**src/rtl/seg7_scan_controller.sv**
```systemverilog
// Time-multiplexed scan controller for a shared 7-segment decoder driving common-anode digits.
// Each digit slot opens with a short blanking gap, and the shown value only changes on a frame boundary.
//   state | meaning
//   BLANK | first BLANK_CYCLES of a slot, all anodes off, dec_data settling
//   DRIVE | rest of the slot, current digit's anode on when its mask bit is set
module seg7_scan_controller #(
    parameter int NUM_DIGITS   = 4,
    parameter int DIGIT_CYCLES = 100000,
    parameter int BLANK_CYCLES = 1000,
    parameter int CNT_W        = 17,
    localparam int IDX_W       = (NUM_DIGITS > 1) ? $clog2(NUM_DIGITS) : 1
) (
    input  logic                    clk,
    input  logic                    rst,
    input  logic [4*NUM_DIGITS-1:0] value_in,
    input  logic                    load,
    input  logic [NUM_DIGITS-1:0]   digit_mask,
    output logic [3:0]              dec_data,
    output logic [NUM_DIGITS-1:0]   an,
    output logic [IDX_W-1:0]        cur_digit,
    output logic                    load_pending,
    output logic                    frame_tick
);

    typedef enum logic {BLANK, DRIVE} state_t;

    state_t                  state;
    logic [CNT_W-1:0]        cnt;
    logic [CNT_W-1:0]        cnt_nxt;
    logic [IDX_W-1:0]        digit_nxt;
    logic [4*NUM_DIGITS-1:0] shadow;
    logic [4*NUM_DIGITS-1:0] display;
    logic [4*NUM_DIGITS-1:0] display_nxt;
    logic                    slot_end;
    logic                    frame_wrap;
    logic                    pending_nxt;
    logic                    drive_nxt;
    logic [NUM_DIGITS-1:0]   an_nxt;
    logic [3:0]              nib_nxt;

    assign slot_end   = (cnt == CNT_W'(DIGIT_CYCLES - 1));
    assign frame_wrap = slot_end && (cur_digit == IDX_W'(NUM_DIGITS - 1));
    assign cnt_nxt    = slot_end ? '0 : cnt + CNT_W'(1);

    always_comb begin
        digit_nxt = cur_digit;
        if (slot_end)
            digit_nxt = frame_wrap ? '0 : cur_digit + IDX_W'(1);
    end

    // A load coinciding with the frame wrap goes straight to display, skipping the shadow.
    always_comb begin
        display_nxt = display;
        pending_nxt = load_pending;
        if (frame_wrap) begin
            pending_nxt = 1'b0;
            if (load)
                display_nxt = value_in;
            else if (load_pending)
                display_nxt = shadow;
        end else if (load) begin
            pending_nxt = 1'b1;
        end
    end

    always_comb begin
        drive_nxt = 1'b0;
        case (state)
            BLANK:   drive_nxt = (cnt_nxt == CNT_W'(BLANK_CYCLES));
            DRIVE:   drive_nxt = !slot_end;
            default: drive_nxt = 1'b0;
        endcase
    end

    always_comb begin
        an_nxt  = '1;
        nib_nxt = '0;
        for (int k = 0; k < NUM_DIGITS; k++) begin
            if (digit_nxt == IDX_W'(k)) begin
                an_nxt[k] = !(drive_nxt && digit_mask[k]);
                nib_nxt   = display_nxt[4*k +: 4];
            end
        end
    end

    always_ff @(posedge clk or posedge rst) begin
        if (rst) begin
            state        <= BLANK;
            cnt          <= '0;
            cur_digit    <= '0;
            shadow       <= '0;
            display      <= '0;
            load_pending <= 1'b0;
            an           <= '1;
            dec_data     <= '0;
            frame_tick   <= 1'b0;
        end else begin
            state        <= drive_nxt ? DRIVE : BLANK;
            cnt          <= cnt_nxt;
            cur_digit    <= digit_nxt;
            display      <= display_nxt;
            load_pending <= pending_nxt;
            if (load)
                shadow <= value_in;
            an         <= an_nxt;
            frame_tick <= frame_wrap;
            // New nibble is latched at slot start, while the anodes are still blanked.
            if (slot_end)
                dec_data <= nib_nxt;
        end
    end

endmodule

```
**config.mk**
```make
export PLATFORM = ihp-sg13g2
export DESIGN_NAME = seg7_scan_controller
export DESIGN_NICKNAME = d
export VERILOG_FILES = /design/src/rtl/seg7_scan_controller.sv
export SDC_FILE = /design/constraint.sdc
export NUM_CORES = 1
export LEC_CHECK = 0
export ABC_AREA = 1
export ABC_CLOCK_PERIOD_IN_PS = 1800
export BUFFER_PORTS_ARGS = -buffer_cell sg13g2_buf_2
export CAP_MARGIN = 20
export CORE_MARGIN = 25
export CORE_UTILIZATION = 30
export CTS_BUF_LIST = sg13g2_buf_4
export CTS_CLUSTER_SIZE = 7
export DETAILED_ROUTE_END_ITERATION = 7
export GPL_ROUTABILITY_DRIVEN = 0
export PLACE_DENSITY = 0.49
export RECOVER_POWER = 25
export SETUP_SLACK_MARGIN = 0.2
export SYNTH_ARGS = -nofsm -noshare
export SYNTH_HDL_FRONTEND = slang
export SYNTH_SLANG_ARGS = --single-unit
```
**constraint.sdc**
```tcl
create_clock -name clk -period 1.8 [get_ports clk]
set_input_delay 0.09 -clock clk [delete_from_list [all_inputs] [get_ports clk]]
set_output_delay 0.09 -clock clk [all_outputs]
set_load 0.05 [all_outputs]
```
After elaboration in Yosys (flattened, before gate mapping)
Cells that the tools add are included.
{"block": "word_totals", "regBits": 62, "input_bits": 23, "output_inout_bits": 12, "wordCells": 48}
{"block": "classes", "add_sub_neg": 2, "eq_ne": 6, "n_mux": 18, "n_bitwise": 1, "reduce_logical": 12}
{"op": "$mux W16", "count": 3}
{"op": "$add A17 B1 Y17 const B", "count": 1}
{"op": "$eq A17 B10 Y1 const B", "count": 1}
{"op": "$eq A17 B17 Y1 const B", "count": 1}
{"op": "$mux W17", "count": 1}
{"op": "$mux W4", "count": 4}
{"op": "$mux W1", "count": 7}
{"op": "$eq A2 B2 Y1 const B", "count": 3}
{"op": "$logic_and A1 B1 Y1", "count": 5}
{"op": "$logic_not A1 Y1", "count": 5}
{"op": "$mux W2", "count": 2}
{"op": "$add A2 B1 Y2 const B", "count": 1}
{"op": "$eq A2 B1 Y1 const B", "count": 1}
{"op": "$logic_not A2 Y1", "count": 1}
{"op": "$pmux W1 S2", "count": 1}
{"op": "$reduce_bool A2 Y1", "count": 1}
{"op": "$not A1 Y1", "count": 1}

Logic depth before layout (Yosys ltp)
Gate-level depths: netlist of the first run.
{"block": "logic_depth", "word_depth": 9, "ltp_mapped": 15, "mapped_depth_nobuf": 15}

Worst setup path before layout of the first run
Ideal clock, no wire load.
{"block": "synth_timing", "path_type": "register to register", "startpoint": "reg cnt[0]", "endpoint": "reg an[0]", "setup_ns": 0.124, "arrival_ns": 1.439, "t_required_ns": 1.676, "setup_slack_ns": 0.237, "stages_incl_launch_ff": 11, "path_buffers": 0, "period_less_slack_ns": 1.563, "cell_sequence": "dfrbpq_1 > nand3_1 > nor3_2 > nand4_1 > nor3_2 > nand4_1 > nand2_1 > nand3_1 > nor2_1 > nand3_1 > a21oi_1"}
{"block": "synth_via", "elab_chain_cells": 7, "elab_cells_between_ends": 13, "cone_classes": "add/sub (1); eq/ne (2); mux (5); reduce/logical (5)"}
{"item": "from (decl)", "line": "28", "text": "logic [CNT_W-1:0] cnt;"}
{"item": "from (signal assigned)", "line": "99", "text": "cnt <= cnt_nxt;"}
{"item": "$add A17 B1 Y17 or $eq A17 B17 Y1 (tied branches)", "line": "43, 41"}
{"item": "$mux W17", "line": "43", "text": "assign cnt_nxt = slot_end ? '0 : cnt + CNT_W'(1);"}
{"item": "$eq A17 B10 Y1", "line": "69", "text": "BLANK: drive_nxt = (cnt_nxt == CNT_W'(BLANK_CYCLES));"}
{"item": "$pmux W1 S2", "line": "68", "text": "case (state)"}
{"item": "$logic_and A1 B1 Y1", "line": "80", "text": "an_nxt[k] = !(drive_nxt && digit_mask[k]);"}
{"item": "$logic_not A1 Y1", "line": "80"}
{"item": "$mux W1 *", "line": "79", "text": "if (digit_nxt == IDX_W'(k)) begin"}
{"item": "to (signal assigned)", "line": "105", "text": "an <= an_nxt;"}
{"item": "to (decl)", "line": "19", "text": "output logic [NUM_DIGITS-1:0] an,"}
Mark *: on every way between the ends. The rest lies on a longest branch, timed or not.
A chain may end at the register's enable or synchronous reset.

Worst setup path in the final report of the first run
{"block": "layout_timing", "startpoint": "reg cnt[0]", "endpoint": "reg an[2]"}
The elaborated chain is that of the path after synthesis.

==> flow_summary.ini, run 1 <==
[global_routing]
grt_busiest_layer = Metal2
metal2_usage = 0.1082
grt_usage = 0.04190
overflow = 0
grt_max_degree = 17
groute.layer.metal4.usage = 0
antenna_found_initial = 0
grt_pass1_wl_mm = 15.39
grt_pass1_vias = 2426
grtUsagemetal3 = 0.06422

[cells_and_area]
finalInstanceArea_sq_um = 6425
final_cell_mix = 74 x nand2_1, 61 x buf_1, 56 x inv_1, 55 x dfrbpq_1, 37 x buf_2
nNetsFinal = 470
instances_no_fill = 447
fill_cells = 1089
drive_above_1_share = 0.2192
layout_commonest_cell = nand2_1
antenna_cells = 0
area_delta_synth_final_pct = 24.68

[detailed_routing]
dr_total_vias = 2319
post_drt_wl_per_cell_um = 21.90
drcViolationCount = 0
routed_wl_mm = 9.790
ant_nets = 0
drt_first_iter_violations = 86
firstDrtPassIters = 6
viasPerCell = 5.188

[logic_synthesis]
yosysUniqueCellTypes = 23
synth_top_cell_by_area = dfrbpq_1
ys_seq_area_frac = 0.5894
synth_top_area_share = 0.5894
syn_nets = 349
syn_area_sq_um = 5153
ys_warn_count = 1
avgSynthCellArea_sq_um = 15.81
synth_cells = 326
synth_area_leaders = dfrbpq_1 59%, nand2_1 11%, inv_1 6.3%, nor2_1 3.8%, o21ai_1 3.5%
ys_ff_latch = 62

[timing]
final.setup.tns_ns = 0
drv_fanout = 1
fin_worst_skew_ns = 0.009076
fmax_ghz = 0.6163
fin_ws_ns = 0.1773
relSlewSlack = 0.8974
setup_viol = 0
timing.hold.ws_ns = 0.03786
grt_setup_unrepaired = true
worst_slew_pin_slew_ns = 0.2572
period_minus_slack_ns = 1.623
hold_viol = 0
slew_viol_final = 0
period_share = 0.9015

[setup_path]
max_stage_delay_ns = 0.20
critPathSlowestCell = dfrbpq_1
cp.required_ns = 1.94
criticalPathCategory = flip-flop to flip-flop
crit_chain = nand3_1, nor3_2, nand4_1, nor3_2, nand4_1, buf_1, nor3_1, nor2b_1, nand2_1, nand3_1, buf_4, a21oi_1
endpoint_kind = flip-flop
critical_path_buf_inv_count = 2
path_delay_family = simple AND/OR/NAND/NOR gates
critPathArrivalTime_ns = 1.76
cp_max_fo = 5
start_kind = flip-flop

[power]
leakagePower_nw = 672.2
peakVddDrop_mv = 4.549
powerDensity_nw_per_um2 = 410.1

[run]
maxCapViolCount = 0

[floorplanning]
core_sq_um = 16780
io_pins = 35
nWellTaps = 0
die_x_um = 181.1
die_y_um = 181.1
rows = 34
initial_utilization = 0.3071
die_area_sq_um = 32780

[hold_path]
hold_path_class = primary input to flip-flop

[clocking]
cts_buffers = 17
clkSlewWorstSetupHoldPaths_ns = 0.04
ctsRootBufferMaster = buf_4
clockBufferDepth = 2
htree_num_levels = 4
clk-insertion-delay-late_ns = 0.28
cts_tree = done
cts_sinks = 62

[place]
io_buffers = 34
dpl_cell_area_sq_um = 5636
post-dp-hpwl_mm = 7.350
dpl_worst_slack_ns = 0.03218
dp_cells = 386

[outcome]
violations = max-fanout violations
outcome = complete, but fails checks
## routing by layer
metal / wire (um) / part of all wire
Metal5: 1 / 0.00010
Metal3: 4046 / 0.41
Metal4: 94 / 0.0096
Metal2: 5647 / 0.58
## cell type report
type,instances,area [sq um],area share
Clock inverter,2,10.89,0.001694
Inverter,61,344.7,0.05366
Multi-Input combinational cell,198,1829,0.2847
Timing Repair Buffer,107,943.5,0.1469
Clock buffer,17,246.8,0.03841
Sequential cell,62,3050,0.4747
## final timing paths
kind | startpoint | to | slack (ns) | depth (start not counted)
max in group asynchronous | rst | shadow[6] | 1.13 | 4
hold reg to reg | cnt[2] | cnt[2] | 0.29 | 1
min in group asynchronous | rst | load_pending | 0.13 | 2
setup / recovery | cnt[0] | an[2] | 0.18 | 12
setup reg to reg | cnt[0] | an[2] | 0.18 | 12
hold / removal | value_in[11] | shadow[11] | 0.04 | 2
## sequential cells by signal, summed over array words and instances, names as in the netlist
| name | flops |
|---|---|
| frame_tick | 1 |
| cur_digit | 2 |
| display | 16 |
| load_pending | 1 |
| cnt | 17 |
| shadow | 16 |
| state | 1 |
| dec_data | 4 |
| an | 4 |
## cell families (layout without fill, tap and decap cells)
logic type                after synthesis  in the layout  share of synthesized area
DFF                                    62             62                     0.5894
AOI/OAI and AO/OA                      48             48                    0.09085
muxes                                   1              1                   0.003521
buffers and inverters                  66            187                    0.07465
xor gates and xnor gates                7              7                    0.01972
and+or+nand+nor                       142            142                     0.2218
## worst reg2reg max path, stage by stage, from the launching register on
cell and delay [ns]:
dfrbpq_1 0.20, nand3_1 0.13, nor3_2 0.11, nand4_1 0.17, nor3_2 0.14, nand4_1 0.17
buf_1 0.11, nor3_1 0.09, nor2b_1 0.05, nand2_1 0.05, nand3_1 0.09, buf_4 0.10
a21oi_1 0.08
## Yosys cell counts
| library cell | number |
|---|---|
| a21o_1 | 9 |
| mux2_1 | 1 |
| nand2_1 | 79 |
| inv_1 | 60 |
| xnor2_1 | 6 |
| nor4_1 | 2 |
| inv_2 | 1 |
| nand4_1 | 5 |
| nand2b_1 | 1 |
| nor2b_1 | 4 |
| nand3_1 | 9 |
| buf_4 | 2 |
| nor3_2 | 3 |
| a21oi_1 | 19 |
| nor2_2 | 1 |
| nor3_1 | 7 |
| and3_1 | 3 |
| nor2_1 | 27 |
| o21ai_1 | 20 |
| and2_1 | 1 |
| buf_1 | 3 |
| dfrbpq_1 | 62 |
| xor2_1 | 1 |
## metrics by stage
| step | util | total power, W |
|---|---|---|
| global route | 0.3829 | 0.002719 |
| global placement | 0.3359 | 0.001984 |
| floorplan | - | 0.001948 |
| detailed placement | 0.3359 | 0.001985 |
| finish | 0.3829 | 0.002635 |
| CTS | 0.3694 | 0.002659 |
## power by group
| part | internal (W) | switching [W] | total [W] |
|---|---|---|---|
| logic | 0.0000381 | 0.0000507 | 0.0000888 |
| registers | 0.00187 | 0.00000469 | 0.00188 |
| clock network | 0.000346 | 0.000320 | 0.000666 |
## repair_timing
item | in CTS | in global routing
setup buffers | 21 | 17
pin swaps | 17 | 22
hold buffers | 4 | 0
setup endpoints to repair | 9 | 13
resized for setup | 24 | 24
endpoints found under the hold margin | 4 | 0
No activity file was read; power rests on OpenSTA's default activity.
==> inputs of run 2 (changes only) <==
--- a/config.mk
+++ b/config.mk
@@ -17,7 +17,6 @@
 export GPL_ROUTABILITY_DRIVEN = 0
 export PLACE_DENSITY = 0.49
 export RECOVER_POWER = 25
-export SETUP_SLACK_MARGIN = 0.2
 export SYNTH_ARGS = -nofsm -noshare
 export SYNTH_HDL_FRONTEND = slang
 export SYNTH_SLANG_ARGS = --single-unit
==> flow_summary.ini, run 2 (synthesized netlist as in run 1, its figures left out) <==
[timing]
grt_setup_unrepaired = true
fmax_ghz = 0.5784
relSlewSlack = 0.8973
timing.hold.ws_ns = 0.04401
fin_worst_skew_ns = 0.006344
setup_viol = 0
period_minus_slack_ns = 1.729
drv_fanout = 1
worst_slew_pin_slew_ns = 0.2575
fin_ws_ns = 0.07116
final.setup.tns_ns = 0
period_share = 0.9605
slew_viol_final = 0
hold_viol = 0

[setup_path]
endpoint_kind = flip-flop
cp.required_ns = 1.95
crit_chain = nand3_1, nor3_2, nand4_1, nor3_2, nand4_1, buf_1, nor3_1, nor2b_1, nand2_1, nand3_1, buf_4, a21oi_1
timing.rr.end = an[0]
r2r_start = cnt[0]
critPathArrivalTime_ns = 1.88
criticalPathCategory = flip-flop to flip-flop
start_kind = flip-flop
cp_max_fo = 5
critPathSlowestCell = dfrbpq_1
path_delay_family = simple AND/OR/NAND/NOR gates
r2r_cells = 12
critical_path_buf_inv_count = 2
ff2ff_setup_slack_ns = 0.07
max_stage_delay_ns = 0.20

[hold_path]
hold_path_class = primary input to flip-flop
hold_depth = 4
hold_path_end = shadow[15]
min-delay-start = value_in[15]

[floorplanning]
die_y_um = 181.1
initial_utilization = 0.3071
core_sq_um = 16780
die_x_um = 181.1
rows = 34
io_pins = 35
nWellTaps = 0
die_area_sq_um = 32780

[power]
seqPwrFrac = 0.714
leakagePower_nw = 681.9
p_int_w = 0.002259
peakVddDrop_mv = 5.553
switchingPower_w = 0.0003727
p_clk_frac = 0.252
combPwrFrac = 0.034
powerDensity_nw_per_um2 = 425.7
power.share.switching = 0.1416

[place]
dpl_worst_slack_ns = 0.03218
dp_cells = 386
post-dp-hpwl_mm = 7.350
io_buffers = 34

[detailed_routing]
firstDrtPassIters = 4
routed_wl_mm = 9.647
dr_total_vias = 2257
viasPerCell = 5.273
post_drt_wl_per_cell_um = 22.54
ant_nets = 0
drt_first_iter_violations = 82
drcViolationCount = 0

[cells_and_area]
final_cell_mix = 76 x nand2_1, 62 x inv_1, 60 x dfrbpq_1, 45 x buf_1, 36 x buf_2
layout_commonest_cell = nand2_1
top_register = cnt
drive_above_1_share = 0.1706
largest_register_ffs = 17
instances_no_fill = 428
area_delta_synth_final_pct = 20.00
nNetsFinal = 451
top_regs = cnt: 17 flops, display: 16 flops, shadow: 16 flops
antenna_cells = 0
finish.utilization = 0.3685

[clocking]
clkSlewWorstSetupHoldPaths_ns = 0.04
cts_sinks = 62
htree_num_levels = 4
cts_buffers = 17
cts_tree = done
clk-insertion-delay-late_ns = 0.28
clockBufferDepth = 2
ctsRootBufferMaster = buf_4

[global_routing]
grt_pass1_wl_mm = 14.83
grt_pass1_vias = 2334
antenna_found_initial = 0
overflow = 0
grt_max_degree = 17
grt_usage = 0.04066

[run]
maxCapViolCount = 0

[outcome]
outcome = complete, but fails checks
violations = max-fanout violations
## run 2: changes by cell type in the layout (fill, tap and decap cells not counted), moves of 6 or more
cell    change
inv_1       +6
inv_2       -6
nor2_2      -7
buf_1      -16
nor2_1      +7
## run 2: layout make-up
class	count	area, sq um
Multi-Input combinational cell	198	1787
Clock buffer	17	246.8
Clock inverter	2	10.89
Timing Repair Buffer	88	763.9
Inverter	61	333.9
Sequential cell	62	3041
Fill cell	1101	10600
## run 2: worst register-to-register path, stage by stage, from the launching register on
cell and delay (ns):
dfrbpq_1 0.20, nand3_1 0.12, nor3_2 0.15, nand4_1 0.20, nor3_2 0.17, nand4_1 0.20
buf_1 0.12, nor3_1 0.09, nor2b_1 0.05, nand2_1 0.05, nand3_1 0.08, buf_4 0.10
a21oi_1 0.07
## run 2: power by group through the flow
stage          logic (W)  registers [W]  clock network [W]
2_1_floorplan  0.0000475        0.00190                  0
3_3_place_gp   0.0000849        0.00190                  0
3_5_place_dp   0.0000853        0.00190                  0
4_1_cts        0.0000909        0.00188           0.000688
5_1_grt         0.000103        0.00188           0.000736
6_report       0.0000901        0.00188           0.000663
## run 2: worst max-delay path by stage
stage | cells after the start | endpoint | slack (ns) | startpoint
after floorplan | 10 | an[0] | 0.24 | cnt[0]
after global placement | 10 | an[3] | 0.05 | cnt[0]
after detailed placement | 10 | an[2] | 0.03 | cnt[0]
after CTS | 10 | an[2] | 0.02 | cnt[0]
after global routing | 11 | an[2] | -0.07 | cnt[0]
final | 12 | an[0] | 0.07 | cnt[0]
## run 2: timing repair
item / 4_1_cts / 5_1_grt
gates resized for setup: 0 / 18
hold buffers: 4 / 1
setup buffers: 0 / 18
setup endpoints to repair: 0 / 10
endpoints found under the hold margin: 4 / 1
## run 2: per-layer routing
layer	global-route usage	vias to the layer above	wire length (um)
Metal3	0.06307	21	4026
Metal1	-	1269	-
Metal4	0	0	115
Metal2	0.1040	967	5505
Metal5	0	-	0
## run 2: through the flow
stage          power [W]  cell area (sq um)
5_1_grt         0.002718               6183
4_1_cts         0.002657               5958
2_1_floorplan   0.001948               5153
3_3_place_gp    0.001984               5636
6_report        0.002632               6183
3_5_place_dp    0.001985               5636
==> inputs of run 3 (changes only) <==
--- a/config.mk
+++ b/config.mk
@@ -5,10 +5,9 @@
 export SDC_FILE = /design/constraint.sdc
 export NUM_CORES = 1
 export LEC_CHECK = 0
-export ABC_AREA = 1
 export ABC_CLOCK_PERIOD_IN_PS = 1800
 export BUFFER_PORTS_ARGS = -buffer_cell sg13g2_buf_2
-export CAP_MARGIN = 20
+export CAP_MARGIN = 40
 export CORE_MARGIN = 25
 export CORE_UTILIZATION = 30
 export CTS_BUF_LIST = sg13g2_buf_4
==> flow_summary.ini, run 3 <==
[timing]
period_share = 0.8348
worst_slew_pin_slew_ns = 0.2547
final.setup.tns_ns = 0
slew_viol_final = 0
relSlewSlack = 0.8984
drv_fanout = 1
period_minus_slack_ns = 1.503
timing.hold.ws_ns = 0.01079
fin_worst_skew_ns = 0.005957
setup_viol = 0
fmax_ghz = 0.6655
grt_setup_unrepaired = false
hold_viol = 0

[logic_synthesis]
syn_nets = 286
synth_top_area_share = 0.5884
synth_comb_area_leader = simple AND/OR/NAND/NOR gates
synthTopCellsByCount = 62 x dfrbpq_1, 24 x nand2_1, 23 x inv_1
yosysUniqueCellTypes = 29
synth_compound_area_frac = 0.08855
synth_flop_cell = dfrbpq_1
synthSimpleGateAreaFrac = 0.1501
synth.most_common_cell = dfrbpq_1
synth_top_cell_by_area = dfrbpq_1
synth_area_leaders = dfrbpq_1 59%, mux2_1 7.7%, nand2_1 3.4%, a221oi_1 2.8%, o21ai_1 2.8%
synth_xor_area_frac = 0.04218
yosys-mux-area-fraction = 0.07733
ys_warn_count = 1
ys_seq_area_frac = 0.5884
syn_area_sq_um = 5162
avgSynthCellArea_sq_um = 19.63
ys_ff_latch = 62
synth_cells = 263

[detailed_routing]
routed_wl_mm = 8.940
dr_total_vias = 1989
ant_nets = 0
drt_first_iter_violations = 64
drcViolationCount = 0
viasPerCell = 6.009
firstDrtPassIters = 4
post_drt_wl_per_cell_um = 27.01

[floorplanning]
rows = 34
nWellTaps = 0
core_sq_um = 16780
initial_utilization = 0.3076
die_y_um = 181.2
io_pins = 35
die_area_sq_um = 32820
die_x_um = 181.2

[hold_path]
hold_path_class = primary input to flip-flop

[setup_path]
max_stage_delay_ns = 0.27
endpoint_kind = flip-flop
start_kind = flip-flop
crit_top_cell = and3_1
critPathArrivalTime_ns = 1.66
cp.required_ns = 1.96
crit_chain = and3_1, and3_1, and4_1, buf_1, mux2_1
cp_max_fo = 8
criticalPathCategory = flip-flop to flip-flop
critPathSlowestCell = and4_1

[clocking]
cts_sinks = 62
post-cts-setup-buffers = 0
clkSlewWorstSetupHoldPaths_ns = 0.04
clockBufferDepth = 2
cts_buffers = 17
ctsRootBufferMaster = buf_4
cts.repair.resized = 0
clk-insertion-delay-late_ns = 0.27
cts_tree = done
htree_num_levels = 4
postCtsHoldBufs = 8

[place]
post-dp-hpwl_mm = 6.866
io_buffers = 34

[cells_and_area]
top_register = cnt
largest_register_ffs = 17
layout_commonest_cell = dfrbpq_1
top_regs = cnt: 17 flops, display: 16 flops, shadow: 16 flops
nNetsFinal = 354
antenna_cells = 0
area_delta_synth_final_pct = 13.50
final_cell_mix = 62 x dfrbpq_1, 33 x buf_2, 25 x inv_1, 24 x nand2_1
finish.utilization = 0.3492
drive_above_1_share = 0.1601

[global_routing]
grt_pass1_wl_mm = 14.10
overflow = 0
grt_usage = 0.03857
grt_max_degree = 17
antenna_found_initial = 0
grt_pass1_vias = 2173

[run]
maxCapViolCount = 0

[power]
seqPwrFrac = 0.713
power.share.switching = 0.1402
total_power_w = 0.002648
leakagePower_nw = 705.4
combPwrFrac = 0.039
p_clk_frac = 0.248
peakVddDrop_mv = 2.895
switchingPower_w = 0.0003713
p_int_w = 0.002276
powerDensity_nw_per_um2 = 452.1

[outcome]
violations = max-fanout violations
outcome = complete, but fails checks
## run 3: worst paths after layout
path	cells past startpoint	startpoint	to	slack, ns
max in group asynchronous	5	rst	cnt[2]	1.01
min in group asynchronous	2	rst	display[5]	0.11
setup reg to reg	5	cnt[0]	display[7]	0.30
setup / recovery	5	cnt[0]	display[7]	0.30
hold / removal	3	digit_mask[1]	an[1]	0.01
hold reg to reg	1	cnt[0]	cnt[0]	0.29
## run 3: critical path: cells and delay by family, from the launching register on
family,cells,cell delay [ns]
flops,1,0.21
simple gates,3,0.74
buf+inv,1,0.24
mux,1,0.20
## run 3: logic make-up (layout without fill, tap and decap cells)
logic type	after synthesis	in the layout
DFF	62	62
muxes	22	22
buffers and inverters	37	105
AOI/OAI and AO/OA	42	42
xor gates and xnor gates	15	15
and+or+nand+nor	85	85
## run 3: stage by stage
step	setup slack [ns]	cells	cell area, sq um
3_5_place_dp	0.2754	304	5476
4_1_cts	0.2734	331	5864
3_3_place_gp	0.2946	304	5476
5_1_grt	0.1731	331	5859
6_report	0.2973	331	5859
2_1_floorplan	0.4146	263	5162
## run 3: final cells by class
| class | instances | area [sq um] |
|---|---|---|
| multi-input combinational | 164 | 1849 |
| clock inverter | 2 | 10.89 |
| sequential | 62 | 3037 |
| inverter | 23 | 125.2 |
| fill | 1089 | 10920 |
| timing repair buffer | 63 | 589.7 |
| clock buffer | 17 | 246.8 |
## run 3: routing by layer
| layer | GRT usage | vias to the layer above | routed length (um) |
|---|---|---|---|
| Metal1 | - | 1084 | - |
| Metal2 | 0.08604 | 900 | 4434 |
| Metal3 | 0.06969 | 5 | 4478 |
| Metal4 | 0 | 0 | 27 |
| Metal5 | 0 | - | 0 |
## run 3: power by group through the flow
stage	Sequential (W)	Combinational (W)	Clock, W
2_1_floorplan	0.00191	0.0000569	0
3_3_place_gp	0.00191	0.0000959	0
3_5_place_dp	0.00191	0.0000952	0
4_1_cts	0.00189	0.000107	0.000678
5_1_grt	0.00189	0.000117	0.000732
6_report	0.00189	0.000103	0.000657
